## src/rtl/inst_mem_loader_pkg.sv

```systemverilog
// Shared types and helpers for the L1 instruction memory and its burst loader.
package inst_mem_pkg;

    typedef enum logic [1:0] {
        FC_NONE  = 2'b00,
        FC_RANGE = 2'b01,
        FC_ALIGN = 2'b10,
        FC_BUSY  = 2'b11
    } fault_cause_e;

    typedef enum logic [0:0] {
        ST_IDLE = 1'b0,
        ST_LOAD = 1'b1
    } load_state_e;

    localparam logic [31:0] INST_NOP = 32'h0000_0013;

    // Subtraction form avoids overflow of base+span near the top of the address space.
    function automatic logic in_range(input logic [63:0] addr, input logic [63:0] base,
                                      input logic [63:0] span);
        return (addr >= base) && ((addr - base) < span);
    endfunction

endpackage

```

## src/rtl/inst_mem_loader_if.sv

```systemverilog
// Fetch port (PC side) and loader stream port (host/DMA side) of the instruction memory.
interface inst_mem_loader_if #(
    parameter int XLEN   = 64,
    parameter int INST_W = 32
);
    import inst_mem_pkg::*;

    logic              fetch_en;
    logic [XLEN-1:0]   pc_if;
    logic [INST_W-1:0] inst_if;
    logic              inst_valid;
    logic              inst_fault;
    logic [1:0]        fault_cause;

    // Loader stream: a word moves on every cycle where load_valid and load_ready are both high;
    // load_valid/load_data/load_last must stay stable until then, load_ready never waits on load_valid.
    logic              load_start;
    logic [XLEN-1:0]   load_addr;
    logic              load_valid;
    logic              load_last;
    logic [INST_W-1:0] load_data;
    logic              load_ready;
    logic              load_busy;
    logic              load_err;

    load_state_e       state_dbg;

    modport master (
        output fetch_en, pc_if, load_start, load_addr, load_valid, load_last, load_data,
        input  inst_if, inst_valid, inst_fault, fault_cause, load_ready, load_busy, load_err,
               state_dbg
    );

    modport slave (
        input  fetch_en, pc_if, load_start, load_addr, load_valid, load_last, load_data,
        output inst_if, inst_valid, inst_fault, fault_cause, load_ready, load_busy, load_err,
               state_dbg
    );

endinterface

```

## src/rtl/inst_mem_loader_ram.sv

```systemverilog
// DEPTH x INST_W array, one write port and one synchronous read port (block RAM shape).
module inst_mem_ram #(
    parameter int DEPTH  = 128,
    parameter int INST_W = 32,
    parameter int AW     = $clog2(DEPTH)
) (
    input  logic              clk,
    input  logic              rstn,
    input  logic              we,
    input  logic [AW-1:0]     waddr,
    input  logic [INST_W-1:0] wdata,
    input  logic              re,
    input  logic [AW-1:0]     raddr,
    output logic [INST_W-1:0] rdata
);

    logic [INST_W-1:0] mem [DEPTH];
    logic [INST_W-1:0] rdata_q, rdata_d;

    // Read register holds its value when no read is requested (stall and fault cycles).
    always_comb begin
        rdata_d = rdata_q;
        if (re) begin
            rdata_d = mem[raddr];
        end
    end

    always_ff @(posedge clk) begin
        if (we) begin
            mem[waddr] <= wdata;
        end
    end

    always_ff @(posedge clk) begin
        if (!rstn) begin
            rdata_q <= '0;
        end else begin
            rdata_q <= rdata_d;
        end
    end

    assign rdata = rdata_q;

endmodule

```

## src/rtl/inst_mem_loader.sv

```systemverilog
// L1 instruction memory: registered IF fetch with fault reporting plus a burst program loader.
module inst_mem_loader
    import inst_mem_pkg::*;
#(
    parameter int              XLEN      = 64,
    parameter int              INST_W    = 32,
    parameter int              DEPTH     = 128,
    parameter logic [XLEN-1:0] BASE_ADDR = '0,
    parameter bit              ALIGN_CHK = 1'b1
) (
    input  logic               clk,
    input  logic               rstn,
    inst_mem_loader_if.slave   bus
);

    localparam int          AW   = $clog2(DEPTH);
    localparam logic [63:0] SPAN = 64'(4 * DEPTH);

    load_state_e  state_q, state_d;
    logic [AW-1:0] idx_q, idx_d;
    logic          err_q, err_d;
    logic          valid_q, valid_d;
    logic          fault_q, fault_d;
    fault_cause_e  cause_q, cause_d;

    logic          pc_ok, start_ok, start_acc, busy;
    logic [AW-1:0] pc_idx, start_idx;
    logic          ram_we, ram_re;

    assign pc_ok     = in_range(64'(bus.pc_if), 64'(BASE_ADDR), SPAN);
    assign pc_idx    = AW'((bus.pc_if - BASE_ADDR) >> 2);
    assign start_ok  = in_range(64'(bus.load_addr), 64'(BASE_ADDR), SPAN)
                       && (bus.load_addr[1:0] == 2'b00);
    assign start_idx = AW'((bus.load_addr - BASE_ADDR) >> 2);
    assign start_acc = (state_q == ST_IDLE) && bus.load_start && start_ok;
    // The cycle a start is accepted already counts as busy so a fetch never races the first write.
    assign busy      = (state_q == ST_LOAD) || start_acc;

    always_comb begin
        state_d = state_q;
        idx_d   = idx_q;
        err_d   = 1'b0;
        ram_we  = 1'b0;
        case (state_q)
            ST_IDLE: begin
                if (bus.load_start) begin
                    if (start_ok) begin
                        state_d = ST_LOAD;
                        idx_d   = start_idx;
                    end else begin
                        err_d = 1'b1;
                    end
                end
            end
            ST_LOAD: begin
                if (bus.load_valid) begin
                    ram_we = rstn;
                    idx_d  = idx_q + AW'(1);
                    if (bus.load_last) begin
                        state_d = ST_IDLE;
                    end else if (idx_q == AW'(DEPTH - 1)) begin
                        // Top word written without load_last: stop rather than wrap onto word 0.
                        state_d = ST_IDLE;
                        err_d   = 1'b1;
                    end
                end
            end
            default: state_d = ST_IDLE;
        endcase
    end

    always_comb begin
        valid_d = 1'b0;
        fault_d = 1'b0;
        cause_d = FC_NONE;
        ram_re  = 1'b0;
        if (!bus.fetch_en) begin
            cause_d = FC_NONE;
        end else if (!pc_ok) begin
            fault_d = 1'b1;
            cause_d = FC_RANGE;
        end else if (ALIGN_CHK && (bus.pc_if[1:0] != 2'b00)) begin
            fault_d = 1'b1;
            cause_d = FC_ALIGN;
        end else if (busy) begin
            fault_d = 1'b1;
            cause_d = FC_BUSY;
        end else begin
            ram_re  = 1'b1;
            valid_d = 1'b1;
        end
    end

    always_ff @(posedge clk) begin
        if (!rstn) begin
            state_q <= ST_IDLE;
            idx_q   <= '0;
            err_q   <= 1'b0;
            valid_q <= 1'b0;
            fault_q <= 1'b0;
            cause_q <= FC_NONE;
        end else begin
            state_q <= state_d;
            idx_q   <= idx_d;
            err_q   <= err_d;
            valid_q <= valid_d;
            fault_q <= fault_d;
            cause_q <= cause_d;
        end
    end

    inst_mem_ram #(
        .DEPTH  (DEPTH),
        .INST_W (INST_W)
    ) u_ram (
        .clk   (clk),
        .rstn  (rstn),
        .we    (ram_we),
        .waddr (idx_q),
        .wdata (bus.load_data),
        .re    (ram_re),
        .raddr (pc_idx),
        .rdata (bus.inst_if)
    );

    assign bus.inst_valid  = valid_q;
    assign bus.inst_fault  = fault_q;
    assign bus.fault_cause = cause_q;
    assign bus.load_ready  = (state_q == ST_LOAD);
    assign bus.load_busy   = (state_q == ST_LOAD);
    assign bus.load_err    = err_q;
    assign bus.state_dbg   = state_q;

endmodule

```

## src/flat_wrapper.sv

```systemverilog
// flat-port wrapper written by rule: the top's interface ports become plain ports
module inst_mem_loader_flat import inst_mem_pkg::*;
#(
    parameter int              XLEN      = 64,
    parameter int              INST_W    = 32,
    parameter int              DEPTH     = 128,
    parameter logic [XLEN-1:0] BASE_ADDR = '0,
    parameter bit              ALIGN_CHK = 1'b1
)
  (clk, rstn, bus_fetch_en, bus_pc_if, bus_load_start, bus_load_addr, bus_load_valid, bus_load_last, bus_load_data, bus_inst_if, bus_inst_valid, bus_inst_fault, bus_fault_cause, bus_load_ready, bus_load_busy, bus_load_err, bus_state_dbg);
  inst_mem_loader_if #(.XLEN(XLEN), .INST_W(INST_W)) bus_i ();
  input  logic clk;
  input  logic rstn;
  input wire logic [$bits(bus_i.fetch_en)-1:0] bus_fetch_en;
  input wire logic [$bits(bus_i.pc_if)-1:0] bus_pc_if;
  input wire logic [$bits(bus_i.load_start)-1:0] bus_load_start;
  input wire logic [$bits(bus_i.load_addr)-1:0] bus_load_addr;
  input wire logic [$bits(bus_i.load_valid)-1:0] bus_load_valid;
  input wire logic [$bits(bus_i.load_last)-1:0] bus_load_last;
  input wire logic [$bits(bus_i.load_data)-1:0] bus_load_data;
  output wire logic [$bits(bus_i.inst_if)-1:0] bus_inst_if;
  output wire logic [$bits(bus_i.inst_valid)-1:0] bus_inst_valid;
  output wire logic [$bits(bus_i.inst_fault)-1:0] bus_inst_fault;
  output wire logic [$bits(bus_i.fault_cause)-1:0] bus_fault_cause;
  output wire logic [$bits(bus_i.load_ready)-1:0] bus_load_ready;
  output wire logic [$bits(bus_i.load_busy)-1:0] bus_load_busy;
  output wire logic [$bits(bus_i.load_err)-1:0] bus_load_err;
  output wire logic [$bits(bus_i.state_dbg)-1:0] bus_state_dbg;
  assign bus_i.fetch_en = bus_fetch_en;
  assign bus_i.pc_if = bus_pc_if;
  assign bus_i.load_start = bus_load_start;
  assign bus_i.load_addr = bus_load_addr;
  assign bus_i.load_valid = bus_load_valid;
  assign bus_i.load_last = bus_load_last;
  assign bus_i.load_data = bus_load_data;
  assign bus_inst_if = bus_i.inst_if;
  assign bus_inst_valid = bus_i.inst_valid;
  assign bus_inst_fault = bus_i.inst_fault;
  assign bus_fault_cause = bus_i.fault_cause;
  assign bus_load_ready = bus_i.load_ready;
  assign bus_load_busy = bus_i.load_busy;
  assign bus_load_err = bus_i.load_err;
  assign bus_state_dbg = bus_i.state_dbg;
  inst_mem_loader #(.XLEN(XLEN), .INST_W(INST_W), .DEPTH(DEPTH), .BASE_ADDR(BASE_ADDR), .ALIGN_CHK(ALIGN_CHK)) u_core (.clk(clk), .rstn(rstn), .bus(bus_i));
endmodule
```

## config.mk

```make
export PLATFORM = ihp-sg13g2
export DESIGN_NAME = inst_mem_loader_flat
export DESIGN_NICKNAME = d
export VERILOG_FILES = /design/src/rtl/inst_mem_loader_pkg.sv /design/src/rtl/inst_mem_loader_if.sv /design/src/rtl/inst_mem_loader_ram.sv /design/src/rtl/inst_mem_loader.sv /design/src/flat_wrapper.sv
export SDC_FILE = /design/constraint.sdc
export NUM_CORES = 2
export LEC_CHECK = 0
export BUFFER_PORTS_ARGS = -buffer_cell sg13g2_buf_1
export CORE_MARGIN = 20
export CORE_UTILIZATION = 60
export DETAILED_ROUTE_END_ITERATION = 7
export GPL_ROUTABILITY_DRIVEN = 0
export HOLD_SLACK_MARGIN = 0.06
export PLACE_DENSITY = 0.82
export SKIP_LAST_GASP = 1
export SYNTH_ARGS = -nofsm -noshare
export SYNTH_HDL_FRONTEND = slang
export SYNTH_SLANG_ARGS = --single-unit
```

## constraint.sdc

```tcl
create_clock -name clk -period 2.3 [get_ports clk]
set_clock_uncertainty 0.2 [all_clocks]
set_input_delay 0.46 -clock clk [delete_from_list [all_inputs] [get_ports clk]]
set_output_delay 0.46 -clock clk [all_outputs]
set_load 0.02 [all_outputs]
```

==> results.yml <==
logic_synthesis:
  synthesis.area_um2: 356000
  yosysWarnings: 1
  synthFlopType: "dfrbpq_1"
  yosysSeqAreaShare: 0.569
  yosysUniqueCellTypes: 39
  synthCells: 12600
  avgSynthCellArea_um2: 28.2
  ys_ff_latch: 4141
worst_setup_path:
  required_ns: 2.52
  critPathLaunchType: "input pin"
  crit_fanout: 7
  worstPathArrival_ns: 2.66
  criticalPathCategory: "in -> reg"
  cp-end-kind: "flip-flop"
power_and_ir_drop:
  power.density_nw_per_um2: 396
  p_leak_uw: 13.4
  ir_worst_vdd_uv: 12800
timing:
  tns_ns: -1.14
  finalCritPeriodShare: 1.06
  slew_violations: 0
  drv_fanout: 7
  period_needed_ns: 2.44
  hold_violations: 0
  finalSetupViolCount: 16
  rsz0062_at_grt: "yes"
  timing.final.ws_setup_ns: -0.138
  worst_pin_slew_ns: 0.716
  fmax_mhz: 410
  slew_headroom: 0.715
  hold_slack_ns: 0.113
clock_network:
  clock-sinks: 4141
  clk_pin_slew_ns: 0.03
  insertion_delay_ns: 0.56
  cts_buffer_depth: 5
  tritoncts: "done"
  root_buffer: "buf_16"
  numCtsBuffers: 715
  htree_levels: 7
job:
  maxCapViolations: 0
drt:
  postRouteAntennaNets: 0
  wl_per_cell_um: 47.7
  drtIter0Drc: 11100
  vias_per_cell: 6.76
  drc_errors: 0
  first_pass_iters: 6
  finalWirelength_um: 924000
  vias: 131000
die:
  start_util: 0.603
  die_area_um2: 657000
  core_area_um2: 591000
  taps: 0
  die_height_um: 811
  rows: 203
  die_x_um: 811
  ioPinCount: 206
grt:
  grt_pass1_vias: 132000
  grt_max_degree: 17
  track_usage: 0.175
  grt_overflow: 0
  antenna_found_initial: 33
  grt_pass1_wl_um: 1260000
final_layout:
  area_delta_synth_final_pct: 23.4
  drive_above_1_share: 0.130
  num-nets-final: 19500
placed_design:
  hpwlAfterDp_um: 695000
  port_buffers: 205
worst_hold_path:
  min_path_type: "reg -> reg"
status:
  outcome: "finished with violations"
  violations: "max-fanout violations, negative setup slack"
-- layout make-up --
cell class,count,area [um^2]
diodes,20,109
clock buffers,722,32700
fillers,20800,152000
inverters,25,142
multi-input cells,6953,131000
flip-flops and latches,4141,203000
tie cells,4141,30100
repair buffers,3362,42800
-- metrics by stage --
step	total power [uW]	setup WS [ns]	util	std cells	instance area [um^2]
floorplan	103000	0.366	-	16800	386000
global placement	105000	-0.888	0.686	18600	406000
detailed placement	106000	-1.18	0.687	18600	406000
CTS	173000	0.00491	0.743	19300	439000
global route	176000	-0.0153	0.743	19300	440000
finish	174000	-0.138	0.744	19400	440000
-- kinds of logic (layout without fill, tap and decap cells) --
group                  count (synthesis)  in the layout  synth area share
flip-flops                          4141           4141             0.569
AO/OA/AOI/OAI                        706            706            0.0209
other                                  1           4161         0.0000204
buffers and inverters               1520           4109            0.0634
multiplexers                        5249           5249             0.321
AND/OR/NAND/NOR                      998            998            0.0248
-- final timing paths --
path / to / slack (ns) / startpoint / cells past startpoint
worst max-delay path: u_core.u_ram.rdata[25] / -0.14 / bus_pc_if[2] / 13
worst min-delay path: u_core.u_ram.mem[59][8] / 0.11 / u_core.u_ram.mem[59][8] / 1
worst max register to register: u_core.u_ram.mem[110][6] / 0.01 / u_core.idx_q[5] / 8
worst min register to register: u_core.u_ram.mem[59][8] / 0.11 / u_core.u_ram.mem[59][8] / 1
-- synth_stat cells (all sizes together) (8+ instances only) --
library cell  count  area [um^2]
nand2b          184         1670
mux2           4282        77700
and4              8          116
buf            1495        22500
a21oi           129         1180
mux4            967        36800
o21ai           238         2160
dfrbpq         4141       203000
nand2           241         1770
nand4            54          588
a22oi           218         2360
nor2            195         1460
nor3             28          283
a221oi          102         1480
and2             62          564
nor2b            47          434
nand3           103          934
nor4             43          664
inv              25          142
or2              17          154
a21o             19          243
-- registers in the layout (all words and copies together), names as in the netlist --
| name | cells |
|---|---|
| u_core.bus.inst_valid | 1 |
| u_core.bus.load_err | 1 |
| u_core.bus.load_busy | 1 |
| u_core.bus.fault_cause | 2 |
| u_core.u_ram.rdata | 32 |
| u_core.bus.inst_fault | 1 |
| u_core.u_ram.mem | 4096 |
| u_core.idx_q | 7 |
-- placed cells by master, fill, tap and decap left out, drive strengths merged, types with 102 or more instances in the layout --
master,instances
buf,4042
nand2b,184
a22oi,218
nand2,241
dfrbpq,4141
a221oi,102
mux4,967
a21oi,129
tiehi,4141
o21ai,238
nand3,103
nor2,195
mux2,4282
-- critical path, cell delays in order --
cell and delay (ns):
buf_1 0.09, buf_8 0.12, buf_4 0.12, buf_2 0.18
buf_1 0.25, mux4_1 0.20, mux2_1 0.19, a22oi_1 0.18
nand4_1 0.41, buf_4 0.20, and3_1 0.09, a22oi_1 0.07
a21oi_1 0.08
-- repair_timing --
item,in CTS,in global routing
endpoints found under the setup margin,27,5
resized for setup,11,7
setup buffers,6,2
pin swaps,4,7
hold buffers,41,1
hold endpoints to repair,228,4
-- report_power, final --
group / internal [uW] / switching, uW / total, uW
combinational: 3320 / 4330 / 7660
sequential: 97600 / 0.547 / 97600
clock: 45700 / 23100 / 68700
-- metal layers --
| layer | wire length (um) | track usage | vias up | part of all wire |
|---|---|---|---|---|
| Metal1 | - | - | 60200 | - |
| Metal2 | 426000 | 0.393 | 63500 | 0.46 |
| Metal3 | 404000 | 0.283 | 6621 | 0.44 |
| Metal4 | 79400 | 0.0290 | 537 | 0.086 |
| Metal5 | 14200 | 0.00601 | - | 0.015 |
Note: power is estimated with default switching activity, not from simulation.
